File: src/rtl/biss_read_scheduler.sv
// BiSS-C read scheduler: periodic/one-shot frame requests,
// timeout supervision, bounded retries and sticky fault.
module biss_read_scheduler #(
    parameter int POS_W       = 26,
    parameter int PERIOD_CYC  = 20000,
    parameter int TIMEOUT_CYC = 4000,
    parameter int GAP_CYC     = 400,
    parameter int MAX_RETRY   = 3
) (
    input  logic             clk,
    input  logic             rst,
    input  logic             enable,
    input  logic             oneshot,
    input  logic             clr_fault,
    output logic             rd_req,
    input  logic             frm_done,
    input  logic             frm_crc_ok,
    input  logic [1:0]       frm_err,
    input  logic [POS_W-1:0] frm_pos,
    output logic [POS_W-1:0] pos_out,
    output logic             pos_valid,
    output logic             enc_err,
    output logic             enc_warn,
    output logic             busy,
    output logic             fault,
    output logic [15:0]      crc_fail_cnt,
    output logic [15:0]      timeout_cnt
);

    localparam int PER_W = $clog2(PERIOD_CYC);
    localparam int TO_W  = $clog2(TIMEOUT_CYC + 1);
    localparam int GAP_W = $clog2(GAP_CYC + 1);
    localparam int RT_W  = $clog2(MAX_RETRY + 2);

    localparam logic [2:0] S_IDLE  = 3'd0;
    localparam logic [2:0] S_REQ   = 3'd1;
    localparam logic [2:0] S_WAIT  = 3'd2;
    localparam logic [2:0] S_GAP   = 3'd3;
    localparam logic [2:0] S_FAULT = 3'd4;

    logic [2:0]       state;
    logic [PER_W-1:0] per_cnt;
    logic [TO_W-1:0]  to_cnt;
    logic [GAP_W-1:0] gap_cnt;
    logic [RT_W-1:0]  retry_cnt;
    logic             pend;
    logic             ok;
    logic             tick;
    logic             take;
    logic             to_hit;
    logic             gap_end;

    assign tick    = enable && (per_cnt == PER_W'(PERIOD_CYC - 1));
    assign take    = (state == S_IDLE) && (pend || (oneshot && !enable));
    assign to_hit  = (to_cnt == TO_W'(TIMEOUT_CYC - 1));
    assign gap_end = (gap_cnt == GAP_W'(GAP_CYC - 1));

    assign rd_req = (state == S_REQ);
    assign busy   = (state == S_REQ) || (state == S_WAIT) ||
                    (state == S_GAP);
    assign fault  = (state == S_FAULT);

    always_ff @(posedge clk) begin
        if (rst || !enable) begin
            per_cnt <= '0;
        end else if (tick) begin
            per_cnt <= '0;
        end else begin
            per_cnt <= per_cnt + 1'b1;
        end
    end

    // One-deep request latch; a tick beats a same-cycle consume.
    always_ff @(posedge clk) begin
        if (rst || !enable || state == S_FAULT) begin
            pend <= 1'b0;
        end else if (tick) begin
            pend <= 1'b1;
        end else if (take) begin
            pend <= 1'b0;
        end
    end

    always_ff @(posedge clk) begin
        if (rst) begin
            state        <= S_IDLE;
            to_cnt       <= '0;
            gap_cnt      <= '0;
            retry_cnt    <= '0;
            ok           <= 1'b0;
            pos_out      <= '0;
            pos_valid    <= 1'b0;
            enc_err      <= 1'b0;
            enc_warn     <= 1'b0;
            crc_fail_cnt <= '0;
            timeout_cnt  <= '0;
        end else begin
            pos_valid <= 1'b0;
            unique case (state)
                S_IDLE: begin
                    if (take) begin
                        state     <= S_REQ;
                        retry_cnt <= '0;
                    end
                end
                S_REQ: begin
                    to_cnt <= '0;
                    state  <= S_WAIT;
                end
                S_WAIT: begin
                    to_cnt <= to_cnt + 1'b1;
                    if (frm_done) begin
                        ok      <= frm_crc_ok;
                        gap_cnt <= '0;
                        state   <= S_GAP;
                        if (frm_crc_ok) begin
                            pos_out   <= frm_pos;
                            pos_valid <= 1'b1;
                            enc_err   <= ~frm_err[1];
                            enc_warn  <= ~frm_err[0];
                            retry_cnt <= '0;
                        end else if (crc_fail_cnt != 16'hFFFF) begin
                            crc_fail_cnt <= crc_fail_cnt + 16'd1;
                        end
                    end else if (to_hit) begin
                        ok      <= 1'b0;
                        gap_cnt <= '0;
                        state   <= S_GAP;
                        if (timeout_cnt != 16'hFFFF) begin
                            timeout_cnt <= timeout_cnt + 16'd1;
                        end
                    end
                end
                S_GAP: begin
                    if (!gap_end) begin
                        gap_cnt <= gap_cnt + 1'b1;
                    end else if (ok) begin
                        state <= S_IDLE;
                    end else if (retry_cnt < RT_W'(MAX_RETRY)) begin
                        retry_cnt <= retry_cnt + 1'b1;
                        state     <= S_REQ;
                    end else begin
                        state <= S_FAULT;
                    end
                end
                S_FAULT: begin
                    if (clr_fault) begin
                        retry_cnt <= '0;
                        state     <= S_IDLE;
                    end
                end
                default: state <= S_IDLE;
            endcase
        end
    end

endmodule

File: config.mk
export PLATFORM = asap7
export DESIGN_NAME = biss_read_scheduler
export DESIGN_NICKNAME = d
export VERILOG_FILES = /design/src/rtl/biss_read_scheduler.sv
export SDC_FILE = /design/constraint.sdc
export NUM_CORES = 1
export LEC_CHECK = 0
export BUFFER_PORTS_ARGS = -buffer_cell BUFx2_ASAP7_75t_R
export CORE_MARGIN = 1
export CORE_UTILIZATION = 51
export CORNER = WC
export CTS_CLUSTER_SIZE = 10
export DETAILED_ROUTE_END_ITERATION = 8
export GPL_TIMING_DRIVEN = 0
export HOLD_SLACK_MARGIN = 5.0
export PLACE_DENSITY_LB_ADDON = 0.2
export SLEW_MARGIN = 10
export SYNTH_ARGS = -nofsm -noshare
export SYNTH_HDL_FRONTEND = slang
export SYNTH_SLANG_ARGS = --single-unit
export TNS_END_PERCENT = 50
File: constraint.sdc
# times in ps, capacitances in fF
create_clock -name clk -period 410 [get_ports clk]
set_input_delay 41 -clock clk [delete_from_list [all_inputs] [get_ports clk]]
set_output_delay 41 -clock clk [all_outputs]
set_load 0.5 [all_outputs]
# [After elaboration in Yosys (flattened, before gate mapping)]
# Index checks and enable logic that the tools add are counted.
[word_totals] out_inout_bits=64 register_bits=105 elab_cells=92 inputBits=35
[op_classes] n_mux=25 bitwise_logic=5 order_cmp=1 eq_ne=18 n_addsub=6 reduce_logical=24
[op_table] cell="$mux W3" n=13
[op_table] cell="$add A16 B1 Y16 const B" n=2
[op_table] cell="$ne A16 B16 Y1 const B" n=2
[op_table] cell="$mux W9" n=3
[op_table] cell="$pmux W12 S2" n=1
[op_table] cell="$pmux W9 S2" n=1
[op_table] cell="$add A15 B1 Y15 const B" n=1
[op_table] cell="$eq A15 B15 Y1 const B" n=1
[op_table] cell="$pmux W3 S5" n=1
[op_table] cell="$ne A2 B2 Y1 const B" n=7
[op_table] cell="$add A12 B1 Y12 const B" n=1
[op_table] cell="$eq A12 B12 Y1 const B" n=1
[op_table] cell="$pmux W3 S4" n=1
[op_table] cell="$reduce_and A4 Y1" n=3
[op_table] cell="$add A9 B1 Y9 const B" n=1
[op_table] cell="$eq A9 B9 Y1 const B" n=1
[op_table] cell="$reduce_and A8 Y1" n=1
[op_table] cell="$reduce_bool A2 Y1" n=4
[op_table] cell="$eq A3 B2 Y1 const B" n=2
[op_table] cell="$reduce_and A3 Y1" n=2
[op_table] cell="$logic_or A1 B1 Y1" n=5
[op_table] cell="$mux W1" n=5
[op_table] cell="$not A1 Y1" n=5
[op_table] cell="$reduce_bool A4 Y1" n=1
[op_table] cell="12 further kinds" n=14

# [Longest topological paths before layout]
# Gate-level depths: netlist (run 1).
[depth] ltp_word=6 ltp_mapped=9 mapped_depth_nobuf=6

# [Least setup slack after synthesis (run 1)]
# No wires, ideal clock.
[synth_timing] path_kind="reg-to-reg" start="register to_cnt[0]" end="register timeout_cnt[15]" path_buffers=1 required_ps=380.1 setup_ps=29.9 synth_period_minus_slack_ps=466.5 stages_incl_launch_ff=8 arrival_ps=436.7 path_slack_ps=-56.5 path_cell_list="DFFHQNx1 -> BUFx4f -> OR4x1 -> OR4x1 -> OR4x1 -> OR3x1 -> OR2x2 -> AOI21x1"
[synth_between] elab_chain_cells=2
[synth_rtl] element="start, declared" line="43" rtl="logic [TO_W-1:0] to_cnt;"
[synth_rtl] element="start signal, assigned" line="111" rtl="to_cnt <= to_cnt + 1'b1;"
[synth_rtl] element="$eq A12 B12 Y1" line="55" rtl="assign to_hit = (to_cnt == TO_W'(TIMEOUT_CYC - 1));"
[synth_rtl] element="$reduce_and A4 Y1 (no line)"
[synth_rtl] element="end signal, assigned" line="130" rtl="timeout_cnt <= timeout_cnt + 16'd1;"
[synth_rtl] element="end, declared" line="27" rtl="output logic [15:0] timeout_cnt"
# No other way between the ends.
# A chain may end at the register's enable or synchronous reset.

# [Final worst setup path (run 1)]
[layout_timing] start="register timeout_cnt[4]" end="register timeout_cnt[15]"
[layout_between] elab_chain_cells=2 word_cells_on_any_way=3 cone_classes="1 x add/sub; 1 x eq/ne; 1 x reduce/logical"
[layout_rtl] element="branches (longest 2 deep; another with $add A16 B1 Y16)"
# Parallel ways; which one is timed is not known.

==> results of run 1 <==
## cell type report
| cell class | instances | area, µm² | share of cell area |
|---|---|---|---|
| inverters | 90 | 4.039 | 0.04373 |
| clock inverters | 4 | 0.2916 | 0.003158 |
| well taps | 88 | 2.566 | 0.02779 |
| clock buffers | 12 | 1.356 | 0.01468 |
| multi-input cells | 339 | 34.90 | 0.3780 |
| repair buffers | 179 | 14.01 | 0.1517 |
| flip-flops and latches | 105 | 30.62 | 0.3315 |
| plain buffers | 53 | 4.564 | 0.04942 |
## report_power, final
group | switching, mW | internal, mW | leakage [nW]
sequential | 0.00837 | 0.260 | 265
combinational | 0.0789 | 0.0986 | 1080
clock | 0.0765 | 0.0492 | 27.1
## logic make-up after synthesis
logic type	synth area share
AND/OR/NAND/NOR	0.2820
AO/OA/AOI/OAI	0.1446
XOR/XNOR	0.04225
flip-flops	0.4165
buffers and inverters	0.1146
## routing by layer
layer | up-vias | global-route usage | share of wire
M2 | 2795 | 0.1858 | 0.39
M3 | 262 | 0.1828 | 0.49
M7 | - | 0 | 0
M1 | 2287 | - | -
M5 | 0 | 0.01974 | 0.023
M4 | 50 | 0.04066 | 0.099
M6 | 0 | 0 | 0
## per-stage QoR
stage	setup WS (ps)	hold slack (ps)	TNS (ps)	instances	util
after floorplan	-55.55	63.52	-1173	594	-
after global placement	-77.73	78.75	-2559	779	0.5919
after detailed placement	-82.02	80.50	-2797	779	0.5919
after CTS	-76.44	10.33	-1604	847	0.6366
after global routing	-75.21	5.205	-2242	870	0.6514
final	-65.21	13.47	-1480	870	0.6514
## synth_stat cells, types with 5 or more instances
cell type and number:
OA211x2 38, NAND2x1 54, AO21x1 14, INVx1 90, OR4x1 27, BUFx3 5
OAI21x1 21, OR2x2 19, NOR2x1 13, XNOR2x2 12, AND2x2 25, OA21x2 6
DFFHQNx1 105, OR3x1 38, BUFx2 54, AND3x1 37, AOI21x1 11, OR5x1 5
## path summary, 6_finish.rpt
kind	start	end	slack [ps]	cells past startpoint
worst max-delay path	timeout_cnt[4]	timeout_cnt[15]	-65	6
worst max register to register	timeout_cnt[4]	timeout_cnt[15]	-65	6
worst min-delay path	frm_pos[1]	pos_out[1]	13	3
worst min register to register	retry_cnt[2]	retry_cnt[2]	82	1
## registers in the layout, summed over array words and instances (netlist names)
name / flops
enc_err: 1
pend: 1
enc_warn: 1
per_cnt: 15
pos_out: 26
ok: 1
pos_valid: 1
timeout_cnt: 16
state: 3
crc_fail_cnt: 16
gap_cnt: 9
retry_cnt: 3
to_cnt: 12
## critical path, delay by kind of cell, from the launching register on
family           cells  cell delay, ps
AO/OA/AOI/OAI        1              17
flip-flops           1             106
AND/OR/NAND/NOR      5             329
## what timing repair did
item,4_1_cts,5_1_grt
setup endpoints to repair,80,78
setup buffers,49,26
hold buffers,5,1
endpoints found under the hold margin,8,1
cloned,1,0
gates resized for setup,20,19
pin swaps,32,46
==> reports/results.txt, run 1 <==
status: finished with violations
failing checks: setup timing
critical path launch point type: register
hpwl dp: 994.6 µm
synthesized area: 73.51 µm²
fin crit share: 1.159
main flop type after synthesis: DFFHQNx1
core area: 141.8 µm²
share of layout cells above drive strength 1: 0.4629
CP max FO: 5
RePlAce Congestion: 0.5682
Pwr Density: 6200 nW/µm²
CP arrival: 550 ps
largest net degree at the start of global routing: 17
TritonCTS clock tree: done
register bit total from synthesis: 105
leakage: 1376 nW
Slew Limit Fails: 0
Die X: 14.01 µm
worst path required time: 485 ps
Ys Warns: 1
CTS H-tree lvls: 3
aggregate routed wire length: 1.409 mm
top cell type's share of synthesized area: 0.4165
Clock Sinks: 105
Max Buffers Root-to-Sink: 2
worst-path cell chain: OR4x1, OR5x1, OR4x1, OR3x1, OR2x2, AOI21x1
synth unique cells: 28
Crit path top cell by count: OR4x1
nets@finish: 812
critical path class: reg2reg
worst rel slew slack: 0.6679
Final Hold Vio Count: 0
WL per Instance: 1.620 µm
vias in the first global route: 5,288
slowest library cell on the worst path: DFFHQNx1
Root Buffer: BUFx4
Synth area leaders: DFFHQNx1 42%, NAND2x1 6.4%, OA211x2 6.0%
Site Rows: 44
Overflow after GRT: 0
1st-pass router iterations: 3
most frequent cells in the layout: 198 x BUFx2, 105 x DFFHQNx1, 87 x INVx1
Worst Skew: 6.768 ps
Die Height: 14.01 µm
Cells after Synth: 594
CTS clk-pin slew, worst paths: 44 ps
GRT Overall Usage: 0.08825
Initial Util: 0.5185
Synth area leader: DFFHQNx1
vias post-DR: 5,394
Power Total: 572.5 µW
# fillers: 758
I/O pin count: 99
DR WL M3: 691 µm
area grow syn2layout: 25.63%
Setup violations, final: 66
Max Cap Viol: 0
Final ANT Viol Nets: 0
M2 Wirelength: 544 µm
Worst Setup Slack, final: -65.21 ps
DR iter-0 viols: 100
max incr delay on CP: 106 ps
I/O Buffers: 97
Worst Tran Pin Value: 106.3 ps
RSZ-0062 raised after global routing: true
DR vias/cell: 6.200
maximum VDD drop: 1.944 mV
Syn Nets: 629
sequential cell area fraction in the yosys report: 0.4165
design area: 92.35 µm²
wire length on M4: 140 µm
Clock Latency Late Sink: 98 ps
Die ar.: 196.1 µm²
DRC: 0
CP Capture Type: register
placed cell area: 83.92 µm²
most common cell after layout, fill and taps aside: BUFx2
post-layout min period: 475.2 ps
ys async rst share: 0
cts bufs inserted: 9
f_max: 2104 MHz
Mean Syn Cell Area: 0.1238 µm²
first-pass GRT wire length: 2.277 mm
Diodes inserted: 0
worst hold path type: in2reg
Note: power is estimated with default switching activity, not from simulation.
==> inputs of run 2 (changes only) <==
==> constraint.sdc (replaced) <==
# times in ps, capacitances in fF
create_clock -name clk -period 430 [get_ports clk]
set_input_delay 43 -clock clk [delete_from_list [all_inputs] [get_ports clk]]
set_output_delay 43 -clock clk [all_outputs]
set_load 0.5 [all_outputs]
==> reports/results.txt, run 2 (synthesis results as in run 1) <==
status: finished with violations (unchanged)
failing checks: setup timing (unchanged)
CP Capture Type: register (unchanged)
Final ANT Viol Nets: 0 (unchanged)
critical path launch point type: register (unchanged)
Site Rows: 44 (unchanged)
leakage: 1295 nW (was 1376 nW)
Clock Latency Late Sink: 99 ps (was 98 ps)
critical path class: reg2reg (unchanged)
clock power share: 0.224 (was 0.220)
wire length on M4: 118 µm (was 140 µm)
Clock Sinks: 105 (unchanged)
CTS H-tree lvls: 3 (unchanged)
Setup violations, final: 25 (was 66)
I/O pin count: 99 (unchanged)
CP max FO: 4 (was 5)
Final TNS setup: -505.8 ps (was -1480 ps)
hpwl dp: 1.006 mm (was 994.6 µm)
Slew Limit Fails: 0 (unchanged)
CP arrival: 548 ps (was 550 ps)
Root Buffer: BUFx4 (unchanged)
RSZ-0062 raised after global routing: true (unchanged)
max reg flops: 26 (unchanged)
worst hold path type: in2reg (unchanged)
GRT Overall Usage: 0.08824 (was 0.08825)
Initial Util: 0.5185 (unchanged)
most common cell after layout, fill and taps aside: BUFx2 (unchanged)
most frequent cells in the layout: 185 x BUFx2, 105 x DFFHQNx1, 89 x INVx1 (was 198 x BUFx2, 105 x DFFHQNx1, 87 x INVx1)
CTS clk-pin slew, worst paths: 42 ps (was 44 ps)
DRC: 0 (unchanged)
Pwr Density: 5854 nW/µm² (was 6200 nW/µm²)
maximum VDD drop: 1.951 mV (was 1.944 mV)
core area: 141.8 µm² (unchanged)
sequential cell fraction of total power: 0.489 (was 0.468)
f_max: 2113 MHz (was 2104 MHz)
vias post-DR: 5,378 (was 5,394)
share of layout cells above drive strength 1: 0.4382 (was 0.4629)
DR vias/cell: 6.395 (was 6.200)
TritonCTS clock tree: done (unchanged)
placed cell count: 779 (unchanged)
1st-pass router iterations: 4 (was 3)
switching power: 149.9 µW (was 163.8 µW)
Die Height: 14.01 µm (unchanged)
Die ar.: 196.1 µm² (unchanged)
Worst Tran Pin Value: 107.5 ps (was 106.3 ps)
worst path required time: 505 ps (was 485 ps)
I/O Buffers: 97 (unchanged)
post-layout min period: 473.3 ps (was 475.2 ps)
Regs by FF count: pos_out: 26 flops, crc_fail_cnt: 16 flops, timeout_cnt: 16 flops (unchanged)
RePlAce Congestion: 0.5509 (was 0.5682)
M2 Wirelength: 570 µm (was 544 µm)
Worst Skew: 8.269 ps (was 6.768 ps)
Diodes inserted: 0 (unchanged)
Max Cap Viol: 0 (unchanged)
WL per Instance: 1.674 µm (was 1.620 µm)
area grow syn2layout: 21.28% (was 25.63%)
nets@finish: 784 (was 812)
DR iter-0 viols: 71 (was 100)
Overflow after GRT: 0 (unchanged)
worst rel slew slack: 0.6641 (was 0.6679)
DR WL M3: 662 µm (was 691 µm)
largest register by flop count: pos_out (unchanged)
Pint: 370.8 µW (was 407.4 µW)
aggregate routed wire length: 1.408 mm (was 1.409 mm)
largest net degree at the start of global routing: 16 (was 17)
Die X: 14.01 µm (unchanged)
fin cells: 841 (was 870)
cts bufs inserted: 9 (unchanged)
Worst Setup Slack, final: -43.25 ps (was -65.21 ps)
first-pass GRT wire length: 2.281 mm (was 2.277 mm)
Final Hold Vio Count: 0 (unchanged)
combinational share of power: 0.287 (was 0.312)
Max Buffers Root-to-Sink: 2 (unchanged)
switching fraction of total power: 0.2871 (was 0.2861)
vias in the first global route: 5,156 (was 5,288)
fin crit share: 1.101 (was 1.159)
==> run 2: timing repair <==
action | 4_1_cts | 5_1_grt
pin swaps | 24 | 32
hold buffers | 4 | 1
setup buffers | 33 | 15
hold endpoints to repair | 6 | 1
endpoints found under the setup margin | 69 | 70
gates resized for setup | 14 | 13
==> run 2: routing by layer <==
metal | global-route usage | part of all wire | vias up
M7 | 0 | 0 | -
M6 | 0 | 0 | 0
M5 | 0.02653 | 0.040 | 0
M4 | 0.03639 | 0.084 | 52
M3 | 0.1748 | 0.47 | 253
M2 | 0.1933 | 0.40 | 2841
M1 | - | - | 2232
==> run 2: per-stage QoR <==
stage	total power, mW	worst slack [ps]	area, µm²	utilization	hold WS (ps)
2_1_floorplan	0.3749	-35.55	73.88	-	65.52
3_3_place_gp	0.4006	-57.24	83.51	0.5891	79.02
3_5_place_dp	0.4023	-65.62	83.51	0.5891	82.37
5_1_grt	0.5388	-50.91	89.16	0.6289	7.055
4_1_cts	0.5243	-57.71	88.11	0.6215	7.121
6_report	0.5220	-43.25	89.16	0.6289	13.95
==> run 2: final cells by class <==
| cell class | count | area (µm²) |
|---|---|---|
| plain buffers | 54 | 4.447 |
| clock buffers | 14 | 1.458 |
| clock inverters | 1 | 0.1021 |
| fillers | 715 | 52.62 |
| inverters | 90 | 3.951 |
| multi-input cells | 339 | 34.80 |
| flip-flops and latches | 105 | 30.62 |
| well taps | 88 | 2.566 |
| repair buffers | 150 | 11.21 |
==> run 2: power groups by stage <==
| stage | Clock (mW) | Combinational [mW] | Sequential, mW |
|---|---|---|---|
| floorplan | 0 | 0.109 | 0.266 |
| detailed placement | 0 | 0.136 | 0.267 |
| CTS | 0.119 | 0.149 | 0.256 |
| global placement | 0 | 0.134 | 0.266 |
| global route | 0.125 | 0.157 | 0.256 |
| finish | 0.117 | 0.150 | 0.255 |
==> run 2: worst paths after layout <==
| check | startpoint | end | slack, ps | cells past startpoint |
|---|---|---|---|---|
| max | timeout_cnt[7] | timeout_cnt[15] | -43 | 6 |
| min | enable | per_cnt[3] | 14 | 3 |
| max reg2reg | timeout_cnt[7] | timeout_cnt[15] | -43 | 6 |
| min reg2reg | retry_cnt[2] | retry_cnt[2] | 82 | 1 |
==> run 2: worst max-delay path, cell delays in order (launching register included) <==
cell and delay (ps):
DFFHQNx1 103, OR4x1 71, OR5x1 84, OR4x1 71, OR3x1 63, OR2x2 43
AOI21x1 17
==> inputs of run 3 (changes only) <==
--- a/config.mk
+++ b/config.mk
@@ -11,7 +11,6 @@
 export CORNER = WC
 export CTS_CLUSTER_SIZE = 10
 export DETAILED_ROUTE_END_ITERATION = 8
-export GPL_TIMING_DRIVEN = 0
 export HOLD_SLACK_MARGIN = 5.0
 export PLACE_DENSITY_LB_ADDON = 0.2
 export SLEW_MARGIN = 10
==> reports/results.txt, run 3 (synthesis results as in run 1) <==
Pint: 392.2 µW (was 370.8 µW)
worst path required time: 502 ps (was 505 ps)
Crit path top cell by count: OR4x1 (unchanged)
Root Buffer: BUFx4 (unchanged)
worst hold path type: in2reg (unchanged)
vias post-DR: 5,499 (was 5,378)
maximum VDD drop: 1.925 mV (was 1.951 mV)
status: finished with violations (unchanged)
Slew Limit Fails: 0 (unchanged)
failing checks: setup timing (unchanged)
clock power share: 0.236 (was 0.224)
critical path class: reg2reg (unchanged)
DR vias/cell: 6.365 (was 6.395)
GRT Overall Usage: 0.08339 (was 0.08824)
aggregate routed wire length: 1.355 mm (was 1.408 mm)
most common cell after layout, fill and taps aside: BUFx2 (unchanged)
switching fraction of total power: 0.2739 (was 0.2871)
I/O Buffers: 98 (was 97)
DRC: 0 (unchanged)
leakage: 1336 nW (was 1295 nW)
CP Capture Type: register (unchanged)
Final ANT Viol Nets: 0 (unchanged)
CTS clk-pin slew, worst paths: 42 ps (about the same)
Pwr Density: 5888 nW/µm² (was 5854 nW/µm²)
max incr delay on CP: 90 ps (was 103 ps)
Worst Tran Pin Value: 168.5 ps (was 107.5 ps)
Power Total: 542.1 µW (was 522.0 µW)
CTS H-tree lvls: 3 (unchanged)
switching power: 148.5 µW (was 149.9 µW)
Die ar.: 196.1 µm² (unchanged)
CP arrival: 522 ps (was 548 ps)
I/O pin count: 99 (unchanged)
Regs by FF count: pos_out: 26 flops, crc_fail_cnt: 16 flops, timeout_cnt: 16 flops (unchanged)
worst rel slew slack: 0.4735 (was 0.6641)
Worst Skew: 6.538 ps (was 8.269 ps)
hpwl dp: 965.2 µm (was 1.006 mm)
Setup violations, final: 15 (was 25)
most frequent cells in the layout: 202 x BUFx2, 105 x DFFHQNx1, 87 x INVx1 (was 185 x BUFx2, 105 x DFFHQNx1, 89 x INVx1)
Die X: 14.01 µm (unchanged)
DR iter-0 viols: 124 (was 71)
share of layout cells above drive strength 1: 0.4601 (was 0.4382)
RSZ-0062 raised after global routing: true (unchanged)
Diodes inserted: 0 (unchanged)
Site Rows: 44 (unchanged)
max reg flops: 26 (unchanged)
placed cell count: 792 (was 779)
final core utilization: 0.6493 (was 0.6289)
Max Cap Viol: 0 (unchanged)
Final Hold Vio Count: 0 (unchanged)
RePlAce Congestion: 0.5611 (was 0.5509)
area grow syn2layout: 25.23% (was 21.28%)
fin cells: 864 (was 841)
f_max: 2220 MHz (was 2113 MHz)
CP delay by family, top: simple AND/OR/NAND/NOR gates (unchanged)
vias in the first global route: 5,226 (was 5,156)
Clock Latency Late Sink: 95 ps (was 99 ps)
slowest library cell on the worst path: DFFHQNx1 (unchanged)
1st-pass router iterations: 3 (was 4)
worst-path cell chain: OR4x1, OR5x1, OR4x1, OR3x1, OR2x2, AOI21x1 (unchanged)
WL per Instance: 1.568 µm (was 1.674 µm)
nets@finish: 806 (was 784)
Max Buffers Root-to-Sink: 2 (unchanged)
core area: 141.8 µm² (unchanged)
largest net degree at the start of global routing: 38 (was 16)
post-layout min period: 450.5 ps (was 473.3 ps)
Clock Sinks: 105 (unchanged)
sequential cell fraction of total power: 0.470 (was 0.489)
Worst Setup Slack, final: -20.47 ps (was -43.25 ps)
Final TNS setup: -104.7 ps (was -505.8 ps)
TritonCTS clock tree: done (unchanged)
CP Buf/Inv Count: 0 (unchanged)
critical path launch point type: register (unchanged)
Overflow after GRT: 0 (unchanged)
first-pass GRT wire length: 2.193 mm (was 2.281 mm)
largest register by flop count: pos_out (unchanged)
Initial Util: 0.5185 (unchanged)
combinational share of power: 0.294 (was 0.287)
cts bufs inserted: 9 (unchanged)
fin crit share: 1.048 (was 1.101)
Die Height: 14.01 µm (unchanged)
CP max FO: 4 (unchanged)
==> run 3: metal layers <==
metal	vias up	global-route usage	wire, µm
M7	-	0	0
M3	285	0.1652	636
M5	0	0.02780	45
M2	2887	0.1883	542
M4	51	0.02541	130
M1	2276	-	-
M6	0	0	0
==> run 3: tightest hold or removal path, delay by kind of cell <==
kind          cells  cell delay (ps)
buf+inv           1               27
simple gates      2               66
==> run 3: path summary, 6_finish.rpt <==
check                               startpoint              end  slack, ps  cells past startpoint
worst min register to register    retry_cnt[2]     retry_cnt[2]         80                      1
worst min-delay path                    enable       per_cnt[5]         15                      3
worst max-delay path            timeout_cnt[1]  timeout_cnt[15]        -20                      6
worst max register to register  timeout_cnt[1]  timeout_cnt[15]        -20                      6
==> run 3: power by group through the flow <==
stage	registers [mW]	clock network (mW)	logic, mW
2_1_floorplan	0.266	0	0.109
5_1_grt	0.255	0.138	0.167
3_3_place_gp	0.266	0	0.128
6_report	0.255	0.128	0.159
3_5_place_dp	0.266	0	0.129
4_1_cts	0.255	0.131	0.138
==> run 3: final cells by class <==
class                      instances  area (µm²)
sequential                       105       30.62
inverter                          90       4.010
multi-input combinational        339       34.92
clock buffer                      16       1.866
tap                               88       2.566
timing repair buffer             226       18.08
fill                             766       49.72
==> run 3: per-stage QoR <==
stage               worst slack [ps]  hold slack [ps]  area [µm²]
floorplan                     -35.55            65.52       73.88
global placement              -10.62            80.07       84.36
detailed placement            -18.38            79.98       84.36
CTS                           -19.96            11.68       89.29
global route                  -33.40            8.194       92.06
finish                        -20.47            14.87       92.06
==> run 3: repair_timing <==
item / CTS / global route
cloned: 0 / 6
setup buffers: 7 / 12
pin swaps: 15 / 10
resized for setup: 10 / 33
hold buffers: 31 / 0
setup endpoints to repair: 16 / 55
endpoints found under the hold margin: 31 / 0
